[src/rtl/tdm_demux8_pkg.sv]
// Shared constants and state encoding for the 8-lane TDM receive demultiplexer.
package tdm_demux8_pkg;

    localparam int TDM_LANES    = 8;
    localparam int TDM_SEL_W    = 3;
    localparam int TDM_MISS_MAX = 3;

    typedef enum logic {
        IDLE = 1'b0,
        RUN  = 1'b1
    } state_t;

endpackage

[src/rtl/tdm_demux8.sv]
// 1-to-8 TDM demultiplexer: aligns a slot counter to frame_sync, flywheels through
// missing syncs, and publishes each completed frame as a registered 8-bit word.
module tdm_demux8
    import tdm_demux8_pkg::*;
#(
    parameter int LANES    = TDM_LANES,
    parameter int SEL_W    = TDM_SEL_W,
    parameter int MISS_MAX = TDM_MISS_MAX
) (
    input  logic             clk,
    input  logic             rst_n,
    input  logic             din,
    input  logic             en,
    input  logic             frame_sync,
    output logic [LANES-1:0] dout,
    output logic [SEL_W-1:0] sel,
    output logic             frame_valid,
    output logic             locked,
    output logic             sync_err
);

    localparam int MISS_W = $clog2(MISS_MAX + 1);

    state_t            state_q, state_d;
    logic [LANES-1:0]  shadow, shadow_d;
    logic [LANES-1:0]  dout_d;
    logic [SEL_W-1:0]  sel_d;
    logic [MISS_W-1:0] miss_cnt, miss_d, miss_inc;
    logic              locked_d, frame_valid_d, sync_err_d;

    assign miss_inc = miss_cnt + MISS_W'(1);

    always_ff @(posedge clk or negedge rst_n) begin
        if (!rst_n) begin
            state_q     <= IDLE;
            shadow      <= '0;
            dout        <= '0;
            sel         <= '0;
            miss_cnt    <= '0;
            locked      <= 1'b0;
            frame_valid <= 1'b0;
            sync_err    <= 1'b0;
        end else begin
            state_q     <= state_d;
            shadow      <= shadow_d;
            dout        <= dout_d;
            sel         <= sel_d;
            miss_cnt    <= miss_d;
            locked      <= locked_d;
            frame_valid <= frame_valid_d;
            sync_err    <= sync_err_d;
        end
    end

    always_comb begin
        state_d       = state_q;
        shadow_d      = shadow;
        dout_d        = dout;
        sel_d         = sel;
        miss_d        = miss_cnt;
        locked_d      = locked;
        frame_valid_d = 1'b0;
        sync_err_d    = 1'b0;

        unique case (state_q)
            IDLE: begin
                if (en && frame_sync) begin
                    shadow_d[0] = din;
                    sel_d       = SEL_W'(1);
                    locked_d    = 1'b1;
                    miss_d      = '0;
                    state_d     = RUN;
                end
            end

            RUN: begin
                if (en) begin
                    if (sel == '0) begin
                        // A frame start without sync counts as a miss; too many drops lock.
                        if (frame_sync) begin
                            shadow_d[0] = din;
                            sel_d       = SEL_W'(1);
                            miss_d      = '0;
                        end else if (miss_inc == MISS_W'(MISS_MAX)) begin
                            miss_d   = miss_inc;
                            sel_d    = '0;
                            locked_d = 1'b0;
                            state_d  = IDLE;
                        end else begin
                            shadow_d[0] = din;
                            sel_d       = SEL_W'(1);
                            miss_d      = miss_inc;
                        end
                    end else if (frame_sync) begin
                        // Sync mid-frame: drop the partial frame and realign on this sample.
                        sync_err_d  = 1'b1;
                        shadow_d[0] = din;
                        sel_d       = SEL_W'(1);
                        miss_d      = '0;
                    end else if (sel == SEL_W'(LANES - 1)) begin
                        dout_d        = {din, shadow[LANES-2:0]};
                        frame_valid_d = 1'b1;
                        sel_d         = '0;
                    end else begin
                        shadow_d[sel] = din;
                        sel_d         = sel + SEL_W'(1);
                    end
                end
            end

            default: state_d = IDLE;
        endcase
    end

endmodule

[config.mk]
export PLATFORM = ihp-sg13g2
export DESIGN_NAME = tdm_demux8
export DESIGN_NICKNAME = d
export VERILOG_FILES = /design/src/rtl/tdm_demux8_pkg.sv /design/src/rtl/tdm_demux8.sv
export SDC_FILE = /design/constraint.sdc
export NUM_CORES = 1
export LEC_CHECK = 0
export ABC_AREA = 1
export CELL_PAD_IN_SITES_DETAIL_PLACEMENT = 1
export CELL_PAD_IN_SITES_GLOBAL_PLACEMENT = 2
export CORE_MARGIN = 20
export CORE_UTILIZATION = 43
export CTS_BUF_LIST = sg13g2_buf_8 sg13g2_buf_16
export DETAILED_ROUTE_END_ITERATION = 12
export DONT_BUFFER_PORTS = 1
export GPL_ROUTABILITY_DRIVEN = 0
export PLACE_DENSITY = 0.86
export SETUP_SLACK_MARGIN = 0.2
export SLEW_MARGIN = 20
export SYNTH_ARGS = -nofsm -noshare
export SYNTH_HDL_FRONTEND = slang
export SYNTH_SLANG_ARGS = --single-unit
[constraint.sdc]
create_clock -name clk -period 1.68 [get_ports clk]
set_input_delay 0.168 -clock clk [delete_from_list [all_inputs] [get_ports clk]]
set_output_delay 0.168 -clock clk [all_outputs]
set_load 0.03 [all_outputs]
# Yosys cells after proc, flatten, opt, wreduce, memory -nomap -nowiden
# Index checks and enable logic that the tools add are counted.
[word_totals]
regBits = 25
latch_bits = 0
ram_bits = 0
romBits = 0
in_bits = 5
elab_cells = 82
n_memories = 0
[classes]
addsub = 2
mul = 0
div = 0
order_cmp = 2
n_eq_ne = 10
shift = 0
mux = 46
n_bitwise = 4
n_reduce_logical = 9
[op_table]
columns = ["cell", "n"]
rows = [
  ["$mux W1", 28],
  ["$mux W3", 5],
  ["$reduce_and A5 Y1", 3],
  ["$mux W2", 5],
  ["$bwmux W8", 1],
  ["$mux W8", 1],
  ["$ne A4 B4 Y1 const B", 2],
  ["$ne A2 B2 Y1 const B", 3],
  ["$pmux W1 S2", 3],
  ["$pmux W3 S2", 1],
  ["$lt A3 B4 Y1 const B", 1],
  ["$ne A2 B1 Y1 const B", 2],
  ["$not A1 Y1", 4],
  ["$pmux W2 S2", 1],
  ["$reduce_and A4 Y1", 1],
  ["$add A3 B1 Y3 const B", 1],
  ["$demux W1 S3", 1],
  ["$eq A3 B3 Y1 const B", 1],
  ["$ge A3 B1 Y1 const B", 1],
  ["$logic_not A3 Y1", 1],
  ["$ne A3 B2 Y1 const B", 1],
  ["$reduce_and A3 Y1", 1],
  ["$add A2 B1 Y2 const B", 1],
  ["$eq A2 B2 Y1 const B", 1],
  ["other kinds (2)", 3],
]

# Logic depth before layout (Yosys ltp)
# Gate-level depths: netlist of the first run.
[depth]
ltp_word = 10
ltp_mapped = 9
ltp_nobuf = 8

# Least setup slack after synthesis of the first run
# No wires, ideal clock.
[synth_timing]
kind = "register to register"
from = "register sel[2]"
to = "register dout[0]"
t_arrival_ns = 0.835
t_required_ns = 1.554
setup_slack_ns = 0.718
stages_incl_launch_ff = 8
period_less_slack_ns = 0.962
path_cell_list = "dfrbpq_1 > buf_8 > inv_1 > nor2_2 > nand3_1 > buf_4 > buf_8 > o21ai_1"
[synth_via]
elab_chain_len = 3
word_cells_on_any_way = 4
cone_classes = "eq/ne: 1; bitwise: 1; reduce/logical: 2"
[synth_rtl]
columns = ["element", "line", "text"]
rows = [
  ["start, declared", "tdm_demux8.sv:16", "output logic [SEL_W-1:0] sel,"],
  ["start signal, assigned", "tdm_demux8.sv:47", "sel <= sel_d;"],
  ["$logic_not A3 Y1", "tdm_demux8.sv:78", "if (sel == '0) begin"],
  ["$not A1 Y1 (no line)", "--", ""],
  ["$reduce_and A5 Y1 (no line) (*)", "--", ""],
  ["end signal, assigned", "tdm_demux8.sv:46", "dout <= dout_d;"],
  ["end, declared", "tdm_demux8.sv:15", "output logic [LANES-1:0] dout,"],
]
# Every way passes the cells marked *; elsewhere a longest branch is shown, timed or not.
# A chain may end at the register's enable or synchronous reset.

# Final worst setup path of the first run
[layout_timing]
from = "register sel[1]"
to = "register dout[6]"
# Same word-level chain as after synthesis.

==> results of run 1 <==
==> per-layer routing <==
layer,part of all wire,up-vias,wire [µm]
Metal1,-,453,-
Metal2,0.54,384,1830
Metal3,0.46,6,1560
Metal4,0.0044,0,15
Metal5,0,-,0
==> power groups by stage <==
| stage | clock network [mW] | registers, mW | logic (mW) |
|---|---|---|---|
| 2_1_floorplan | 0 | 1.17 | 0.284 |
| 3_5_place_dp | 0 | 1.20 | 0.327 |
| 3_3_place_gp | 0 | 1.20 | 0.314 |
| 5_1_grt | 0.388 | 1.21 | 0.370 |
| 6_report | 0.356 | 1.19 | 0.324 |
| 4_1_cts | 0.368 | 1.20 | 0.326 |
==> layout by cell type, fill, tap and decap left out, types with 3 or more instances in the layout <==
master,synthesis,routed
sg13g2_buf_1,0,3
sg13g2_buf_8,2,5
sg13g2_dfrbpq_1,24,24
sg13g2_inv_1,16,16
sg13g2_nand2_1,31,31
sg13g2_nand2_2,4,4
sg13g2_nand3_1,10,10
sg13g2_nand4_1,4,4
sg13g2_nor2_1,6,6
sg13g2_nor2_2,5,5
sg13g2_o21ai_1,14,14
==> sequential cells by signal, indices dropped and copies added (netlist names) <==
signal       count
miss_cnt         2
sync_err         1
sel              3
dout             8
frame_valid      1
locked           1
state_q          1
shadow           7
==> worst min-delay path by stage <==
stage / cells after the start / to / slack [ps]
after global placement: 0 / shadow[2] / 280
after detailed placement: 0 / shadow[2] / 280
after global routing: 0 / shadow[2] / 120
after floorplan: 2 / shadow[3] / 260
after CTS: 0 / shadow[2] / 120
final: 0 / sel[1] / 120
==> through the flow <==
| stage | cells | area [µm²] | hold slack (ps) | setup WS, ps | total power [mW] |
|---|---|---|---|---|---|
| floorplan | 130 | 2100 | 265 | 718 | 1.45 |
| global placement | 130 | 2060 | 275 | 575 | 1.51 |
| detailed placement | 130 | 2060 | 275 | 551 | 1.53 |
| CTS | 135 | 2180 | 125 | 532 | 1.89 |
| global route | 135 | 2180 | 117 | 405 | 1.97 |
| finish | 135 | 2180 | 121 | 555 | 1.87 |
==> cell families (layout without fill, tap and decap cells) <==
kind of cell / after synthesis / in the layout / share of synthesized area
buf+inv: 22 / 27 / 0.0830
flops: 24 / 24 / 0.561
compound gates: 17 / 17 / 0.0770
simple gates: 67 / 67 / 0.279
==> layout make-up <==
type | count | area share
timing repair buffer | 3 | 0.0100
sequential | 24 | 0.540
multi-input combinational | 84 | 0.344
clock buffer | 5 | 0.0542
inverter | 19 | 0.0517
==> worst max-delay path, stage by stage (launching register included) <==
cell and delay [ps]:
sg13g2_dfrbpq_1 350, sg13g2_nand2_1 140, sg13g2_nor2_2 80, sg13g2_nand3_1 140
sg13g2_buf_1 180, sg13g2_o21ai_1 110
==> results.sh, run 1 <==
export IMPL_post_cts_resized=0
export IMPL_clockRootBuffer="sg13g2_buf_8"
export IMPL_global_route_overflow_total=0
export IMPL_antenna_diode_count=0
export IMPL_switchingPower_mw=0.517
export IMPL_finClkSkew_ps=3.26
export IMPL_cts_buffers_inserted=5
export IMPL_max_freq_mhz=889
export IMPL_global_route_wire_length_before_repair_um=5670
export IMPL_rr_endpoint="dout[6]"
export IMPL_drtPass1Iterations=4
export IMPL_numClockSinks=24
export IMPL_remaining_drc_errors=0
export IMPL_critical_path_end_type="flop"
export IMPL_drive_gt1_frac=0.141
export IMPL_timing_reg2reg_worst_path_depth=5
export IMPL_syn_mean_instance_area_um2=16.1
export IMPL_synth_area_top_cells="sg13g2_dfrbpq_1 (56%), sg13g2_nand2_1 (11%), sg13g2_o21ai_1 (6.1%), sg13g2_nand3_1 (4.3%), sg13g2_inv_1 (4.2%)"
export IMPL_start_point_of_the_critical_path="sel[1]"
export IMPL_syn_area_um2=2100
export IMPL_timing_critical_path_from_type="flop"
export IMPL_power_ir_vdd_worst_v=0.00385
export IMPL_ff2ff_setup_slack_ps=550
export IMPL_antenna_left=0
export IMPL_gr_usage_metal3=0.0715
export IMPL_tap_cell_count=0
export IMPL_p_int_mw=1.35
export IMPL_seq_power_share=0.636
export IMPL_fp_dieArea_um2=12100
export IMPL_clk_pin_slew_worst_paths_ps=30
export IMPL_die_width_um=110
export IMPL_synthesis_instances=130
export IMPL_grt_start_max_net_pins=25
export IMPL_initialDrtViolationCount=50
export IMPL_num_vias=843
export IMPL_htree_num_levels=2
export IMPL_r2r_start="sel[1]"
export IMPL_finalWorstPathRequiredPeriod_ps=1130
export IMPL_grt_pass1_vias=925
export IMPL_floorplan_die_height_um=110
export IMPL_ys_top_cells_by_count="sg13g2_nand2_1 (31), sg13g2_dfrbpq_1 (24), sg13g2_inv_1 (16), sg13g2_o21ai_1 (14), sg13g2_nand3_1 (10)"
export IMPL_grt_antenna_before_repair=0
export IMPL_area_growth_synth_to_final_pct=3.72
export IMPL_setup_violations_final=0
export IMPL_max_slew_margin=0.885
export IMPL_layout_core_utilization=0.486
export IMPL_share_clk_of_total_power=0.190
export IMPL_routed_wirelength_um=3410
export IMPL_synth_yosys_warnings=1
export IMPL_setup_repair_after_global_routing_missed_its_margin="false"
export IMPL_endpoint="dout[6]"
export IMPL_synth_seq_cells=24
export IMPL_most_used_dff_post_synth="sg13g2_dfrbpq_1"
export IMPL_nets=142
export IMPL_grt_util_metal4=0
export IMPL_use_metal2=0.105
export IMPL_ctsLongestPathBuffers=2
export IMPL_yosys_area_top_type="sg13g2_dfrbpq_1"
export IMPL_timing_critical_path_fanout_max=8
export IMPL_synth_seq_area_share=0.561
export IMPL_timing_critical_path_required_ps=1690
export IMPL_synthesis_nets=135
export IMPL_fanout_violations=0
export IMPL_synth_most_common_cell="sg13g2_nand2_1"
export IMPL_timing_final_crit_share=0.670
export IMPL_report_final_hold_viol_count=0
export IMPL_worstSetupPathType="reg -> reg"
export IMPL_ios=19
export IMPL_timing_max_transition_violations_final=0
export IMPL_cellPowerDensity_nw_per_um2=859
export IMPL_setup_tns_ps=0
export IMPL_post_cts_setup_buffers=0
export IMPL_num_rows=17
export IMPL_combPwrFrac=0.173
export IMPL_yosysUniqueCellTypes=20
export IMPL_avgRoutedWirePerCell_um=25.3
export IMPL_core_area_um2=4470
export IMPL_multiInputGateArea_um2=748
export IMPL_clk_insertion_delay_late_ps=140
export IMPL_post_dp_hpwl_um=2670
export IMPL_cts_hold_buffers_added=0
export IMPL_route_detailed_vias_per_inst=6.24
export IMPL_crit_arrival_ps=1130
export IMPL_cts_tree="built"
export IMPL_run_status="completed"
export IMPL_layout_area_seq_um2=1180
export IMPL_grt_busiest_layer="Metal2"
export IMPL_hp_class="in -> async"
export IMPL_layout_filler_cells=311
export IMPL_leakage_nw=139
export IMPL_grt_total_usage=0.0430
export IMPL_synth_largest_type_area_fraction=0.561
export IMPL_max_cap_violations=0
export IMPL_buffer_ports_inserted=0
export IMPL_power_switching_share=0.276
export IMPL_floorplan_initialDensity=0.469
export IMPL_worstMarginPinSlew_ps=289
Note: power is estimated with default switching activity, not from simulation.
==> inputs of run 2 (changes only) <==
- ABC_AREA: 1 -> 0
- CORE_UTILIZATION: 43 -> 42
- PLACE_DENSITY: 0.86 -> 0.8
- clock period: 1.68 -> 1.1 ns (I/O delays scaled with it)
==> results.sh, run 2 <==
export IMPL_report_final_hold_viol_count=0
export IMPL_route_detailed_vias_per_inst=6.53
export IMPL_antenna_left=0
export IMPL_synth_area_top_cells="sg13g2_dfrbpq_1 (59%), sg13g2_mux2_1 (15%), sg13g2_buf_8 (3.5%), sg13g2_nand2_1 (2.5%), sg13g2_a21oi_1 (2.3%)"
export IMPL_tap_cell_count=0
export IMPL_crit_arrival_ps=900
export IMPL_fp_dieArea_um2=11900
export IMPL_setup_tns_ps=0
export IMPL_r2r_start="sel[2]"
export IMPL_floorplan_die_height_um=109
export IMPL_cts_tree="built"
export IMPL_leakage_nw=145
export IMPL_synthesis_nets=99
export IMPL_drtPass1Iterations=4
export IMPL_hold_start="frame_sync"
export IMPL_synth_seq_area_share=0.588
export IMPL_core_area_um2=4410
export IMPL_ios=19
export IMPL_floorplan_initialDensity=0.454
export IMPL_timing_final_crit_share=0.790
export IMPL_worst_hold_path_num_cells=1
export IMPL_timing_critical_path_fanout_max=6
export IMPL_cts_buffers_inserted=5
export IMPL_clk_pin_slew_worst_paths_ps=30
export IMPL_timing_reg2reg_worst_path_depth=3
export IMPL_run_status="completed"
export IMPL_finish_cell_count_without_fillers=106
export IMPL_max_freq_mhz=1150
export IMPL_ys_top_cells_by_count="sg13g2_dfrbpq_1 (24), sg13g2_mux2_1 (16), sg13g2_nand2_1 (7), sg13g2_inv_1 (6)"
export IMPL_detailedPlace_worstSlack_ps=166
export IMPL_antenna_diode_count=0
export IMPL_yosys_area_top_type="sg13g2_dfrbpq_1"
export IMPL_cellPowerDensity_nw_per_um2=1290
export IMPL_die_width_um=109
export IMPL_initialDrtViolationCount=30
export IMPL_synth_largest_type_area_fraction=0.588
export IMPL_global_route_overflow_total=0
export IMPL_clk_insertion_delay_late_ps=140
export IMPL_max_cap_violations=0
export IMPL_worstSetupPathType="reg -> reg"
export IMPL_reg_with_most_ffs="dout"
export IMPL_worstMarginPinSlew_ps=240
export IMPL_dpl_cell_area_um2=1970
export IMPL_finalWorstPathRequiredPeriod_ps=869
export IMPL_rr_endpoint="shadow[1]"
export IMPL_top_regs="dout: 8 flops, shadow: 7 flops, sel: 3 flops"
export IMPL_synth_seq_cells=24
export IMPL_nets=111
export IMPL_final_cell_area_um2=2140
export IMPL_synthesis_instances=94
export IMPL_setup_violations_final=0
export IMPL_num_vias=692
export IMPL_largest_register_ffs=8
export IMPL_synth_yosys_warnings=1
export IMPL_most_used_dff_post_synth="sg13g2_dfrbpq_1"
export IMPL_ff2ff_setup_slack_ps=230
export IMPL_finClkSkew_ps=3.26
export IMPL_start_point_of_the_critical_path="sel[2]"
export IMPL_post_dp_hpwl_um=2320
export IMPL_final_common_cell="sg13g2_dfrbpq_1"
export IMPL_setup_repair_after_global_routing_missed_its_margin="true"
export IMPL_fanout_violations=0
export IMPL_timing_critical_path_from_type="flop"
export IMPL_global_route_wire_length_before_repair_um=5180
export IMPL_routed_wirelength_um=3210
export IMPL_htree_num_levels=2
export IMPL_layout_common_cells="sg13g2_dfrbpq_1 (21), sg13g2_mux2_1 (16), sg13g2_inv_1 (8), sg13g2_buf_1 (7)"
export IMPL_hp_class="in -> reg"
export IMPL_grt_pass1_vias=778
export IMPL_drive_gt1_frac=0.151
export IMPL_syn_mean_instance_area_um2=21.3
export IMPL_critical_path_end_type="flop"
export IMPL_numClockSinks=24
export IMPL_clockRootBuffer="sg13g2_buf_8"
export IMPL_buffer_ports_inserted=0
export IMPL_timing_max_transition_violations_final=0
export IMPL_dp_cells=95
export IMPL_power_ir_vdd_worst_v=0.00498
export IMPL_final_setup_worst_slack_ps=231
export IMPL_timing_critical_path_required_ps=1130
export IMPL_syn_area_um2=2000
export IMPL_remaining_drc_errors=0
export IMPL_worst_hold_path_endpoint="miss_cnt[1]"
export IMPL_grt_antenna_before_repair=0
export IMPL_ctsLongestPathBuffers=2
export IMPL_max_slew_margin=0.904
export IMPL_num_rows=17
export IMPL_avgRoutedWirePerCell_um=30.3
export IMPL_yosysUniqueCellTypes=21
export IMPL_area_growth_synth_to_final_pct=6.89
export IMPL_grt_start_max_net_pins=25
export IMPL_grt_total_usage=0.0409
export IMPL_synth_most_common_cell="sg13g2_dfrbpq_1"
[run 2: cell count changes after synthesis, sizes merged, moves of 4 or more]
cell   change
nor2       -7
inv       -13
nand3      -6
nand4      -4
nand2     -28
a21oi      +5
o21ai      -9
mux2      +16
[run 2: how the worst max path moves through the flow]
stage	to	cells past startpoint	slack [ps]
final	shadow[1]	3	230
after floorplan	miss_cnt[1]	4	200
after global routing	miss_cnt[1]	4	160
after detailed placement	shadow[0]	5	170
after CTS	dout[6]	4	200
after global placement	shadow[3]	4	180
[run 2: what timing repair did]
item	4_1_cts	5_1_grt
setup buffers	2	2
endpoints found under the setup margin	4	16
pin swaps	1	2
resized for setup	2	3
hold buffers	0	0
[run 2: per-stage QoR]
step | util | hold slack (ps) | power (mW)
finish | 0.485 | 51.2 | 2.76
global route | 0.485 | 42.2 | 2.88
CTS | 0.480 | 46.9 | 2.78
detailed placement | 0.445 | 201 | 2.20
global placement | 0.445 | 196 | 2.18
floorplan | - | 207 | 2.10
[run 2: layout make-up]
cell class	instances	area, µm²
Clock buffer	5	118
Clock inverter	2	10.9
Fill cell	277	2270
Inverter	6	32.7
Multi-Input combinational cell	59	704
Sequential cell	24	1180
Timing Repair Buffer	10	92.5
[run 2: kinds of logic (layout without fill, tap and decap cells)]
logic type | count (synthesis) | after routing | synth area share
and+or+nand+nor | 30 | 30 | 0.138
DFF | 24 | 24 | 0.588
muxes | 16 | 16 | 0.145
AOI/OAI and AO/OA | 13 | 13 | 0.0634
buffers and inverters | 11 | 23 | 0.0662
[run 2: critical path, cell delays in order, from the launching register on]
cell	delay (ps)
sg13g2_dfrbpq_2	190
sg13g2_buf_1	190
sg13g2_nor3_1	180
sg13g2_mux2_1	190
[run 2: metal layers]
metal   vias up  GRT usage  wire, µm
Metal4        0          0         2
Metal3        2     0.0678      1560
Metal1      367          -         -
Metal5        -          0         0
Metal2      323     0.0998      1640
[run 2: power breakdown]
part | internal (mW) | switching (mW)
combinational | 0.217 | 0.191
sequential | 1.58 | 0.214
clock | 0.341 | 0.219
==> inputs of run 3 (changes only) <==
- ABC_AREA: 0 -> 1
- CORE_UTILIZATION: 42 -> 39
- PLACE_DENSITY: 0.8 -> 0.79
- clock period: 1.1 -> 0.8 ns (I/O delays scaled with it)
==> results.sh, run 3 (same netlist as run 1, synthesis figures left out) <==
export IMPL_timing_final_crit_share=1.10
export IMPL_initialDrtViolationCount=87
export IMPL_top_regs="dout: 8 flops, shadow: 7 flops, sel: 3 flops"
export IMPL_largest_register_ffs=8
export IMPL_layout_area_seq_um2=1180
export IMPL_drive_gt1_frac=0.342
export IMPL_final_cell_area_um2=2830
export IMPL_grt_pass1_vias=1116
export IMPL_reg_with_most_ffs="dout"
export IMPL_run_status="complete, but fails checks"
export IMPL_clockRootBuffer="sg13g2_buf_8"
export IMPL_p_int_mw=3.50
export IMPL_timing_critical_path_from_type="flop"
export IMPL_setup_violations_final=21
export IMPL_hp_class="in -> async"
export IMPL_antenna_left=0
export IMPL_max_cap_violations=0
export IMPL_buffer_ports_inserted=0
export IMPL_fanout_violations=0
export IMPL_nets=188
export IMPL_power_ir_vdd_worst_v=0.0148
export IMPL_final_common_cell="sg13g2_buf_1"
export IMPL_tap_cell_count=0
export IMPL_grt_antenna_before_repair=0
export IMPL_crit_arrival_ps=890
export IMPL_num_vias=1027
export IMPL_post_dp_hpwl_um=2870
export IMPL_grt_total_usage=0.0483
export IMPL_cts_buffers_inserted=5
export IMPL_clk_pin_slew_worst_paths_ps=30
export IMPL_seq_power_share=0.485
export IMPL_die_width_um=113
export IMPL_clk_insertion_delay_late_ps=140
export IMPL_finalWorstPathRequiredPeriod_ps=879
export IMPL_final_setup_worst_slack_ps=-79.5
export IMPL_combPwrFrac=0.356
export IMPL_timing_max_transition_violations_final=0
export IMPL_setup_repair_after_global_routing_missed_its_margin="true"
export IMPL_leakage_nw=133
export IMPL_htree_num_levels=2
export IMPL_critical_path_end_type="flop"
export IMPL_multiInputGateArea_um2=824
export IMPL_area_growth_synth_to_final_pct=34.8
export IMPL_num_rows=18
export IMPL_detailedPlace_worstSlack_ps=-110
export IMPL_layout_filler_cells=337
export IMPL_route_detailed_vias_per_inst=5.58
export IMPL_routed_wirelength_um=4110
export IMPL_numClockSinks=24
export IMPL_antenna_diode_count=0
export IMPL_global_route_wire_length_before_repair_um=6700
export IMPL_share_clk_of_total_power=0.158
export IMPL_fp_dieArea_um2=12800
export IMPL_cellPowerDensity_nw_per_um2=1720
export IMPL_cts_tree="built"
export IMPL_max_slew_margin=0.937
export IMPL_global_route_overflow_total=0
export IMPL_ctsLongestPathBuffers=2
export IMPL_floorplan_initialDensity=0.423
export IMPL_drtPass1Iterations=4
export IMPL_worstSetupPathType="reg -> reg"
export IMPL_timing_critical_path_fanout_max=8
export IMPL_power_switching_share=0.281
export IMPL_grt_start_max_net_pins=25
export IMPL_report_final_hold_viol_count=0
export IMPL_finClkSkew_ps=2.58
export IMPL_avgRoutedWirePerCell_um=22.3
export IMPL_floorplan_die_height_um=113
export IMPL_failed_checks="negative setup slack"
export IMPL_switchingPower_mw=1.37
export IMPL_cts_hold_buffers_added=0
export IMPL_hold_worst_slack_ps=34.4
export IMPL_ios=19
export IMPL_remaining_drc_errors=0
export IMPL_worstMarginPinSlew_ps=157
export IMPL_layout_common_cells="sg13g2_buf_1 (29), sg13g2_nand2_1 (20), sg13g2_dfrbpq_1 (20), sg13g2_inv_1 (17), sg13g2_nand2_2 (15)"
export IMPL_timing_critical_path_required_ps=810
export IMPL_core_area_um2=4960
export IMPL_dpl_cell_area_um2=2340
export IMPL_max_freq_mhz=1140
run 3: cell count changes in the layout (fill, tap and decap cells not counted), sizes merged, moves of 3 or more:
cell | before | now
buf | 15 | 54
nand2 | 7 | 35
mux2 | 16 | 0
inv | 8 | 22
o21ai | 5 | 14
nor2 | 4 | 11
nand3 | 4 | 10
a21oi | 5 | 0
nand4 | 0 | 4
nand2b | 3 | 0
nor3 | 6 | 3
run 3: final cells by class:
| class | count | area share |
|---|---|---|
| Multi-Input combinational cell | 84 | 0.291 |
| Clock buffer | 5 | 0.0417 |
| Sequential cell | 24 | 0.418 |
| Timing Repair Buffer | 49 | 0.202 |
| Inverter | 19 | 0.0411 |
| Clock inverter | 3 | 0.00578 |
run 3: critical path, cell delays in order, from the launching register on:
cell             delay, ps
sg13g2_dfrbpq_2        200
sg13g2_inv_4            30
sg13g2_nor2_2           60
sg13g2_inv_2            50
sg13g2_nor2_2           60
sg13g2_nand3_1          80
sg13g2_buf_4           100
sg13g2_buf_8            80
sg13g2_o21ai_1          80
run 3: worst paths after layout:
path	startpoint	end	slack, ps	cells after the start
min in group clk	din	shadow[1]	40	2
worst min register to register	dout[2]	dout[2]	280	2
worst max register to register	state_q	dout[4]	-80	8
worst max-delay path	state_q	dout[4]	-80	8
worst min-delay path	rst_n	locked	30	0
max in group asynchronous	rst_n	dout[0]	740	0
run 3: power by group through the flow:
stage | combinational, mW | clock, mW | sequential, mW
3_3_place_gp | 1.08 | 0 | 2.35
5_1_grt | 1.90 | 0.849 | 2.40
2_1_floorplan | 0.596 | 0 | 2.46
3_5_place_dp | 1.11 | 0 | 2.36
6_report | 1.74 | 0.771 | 2.36
4_1_cts | 1.46 | 0.792 | 2.37
run 3: through the flow:
| stage | instances | TNS (ps) | power (mW) | util |
|---|---|---|---|---|
| after floorplan | 130 | -1110 | 3.06 | - |
| after global placement | 163 | -1170 | 3.43 | 0.470 |
| after detailed placement | 163 | -1770 | 3.47 | 0.470 |
| after CTS | 180 | -1210 | 4.63 | 0.543 |
| after global routing | 184 | -3000 | 5.15 | 0.569 |
| final | 184 | -1130 | 4.87 | 0.569 |
run 3: metal layers:
layer / GRT usage / routed length, µm
Metal2: 0.129 / 2320
Metal4: 0 / 74
Metal3: 0.0718 / 1720
Metal5: 0 / 0
run 3: what timing repair did:
| item | 4_1_cts | 5_1_grt |
|---|---|---|
| gates resized for setup | 30 | 18 |
| pin swaps | 9 | 12 |
| endpoints found under the setup margin | 27 | 26 |
| setup buffers | 9 | 4 |
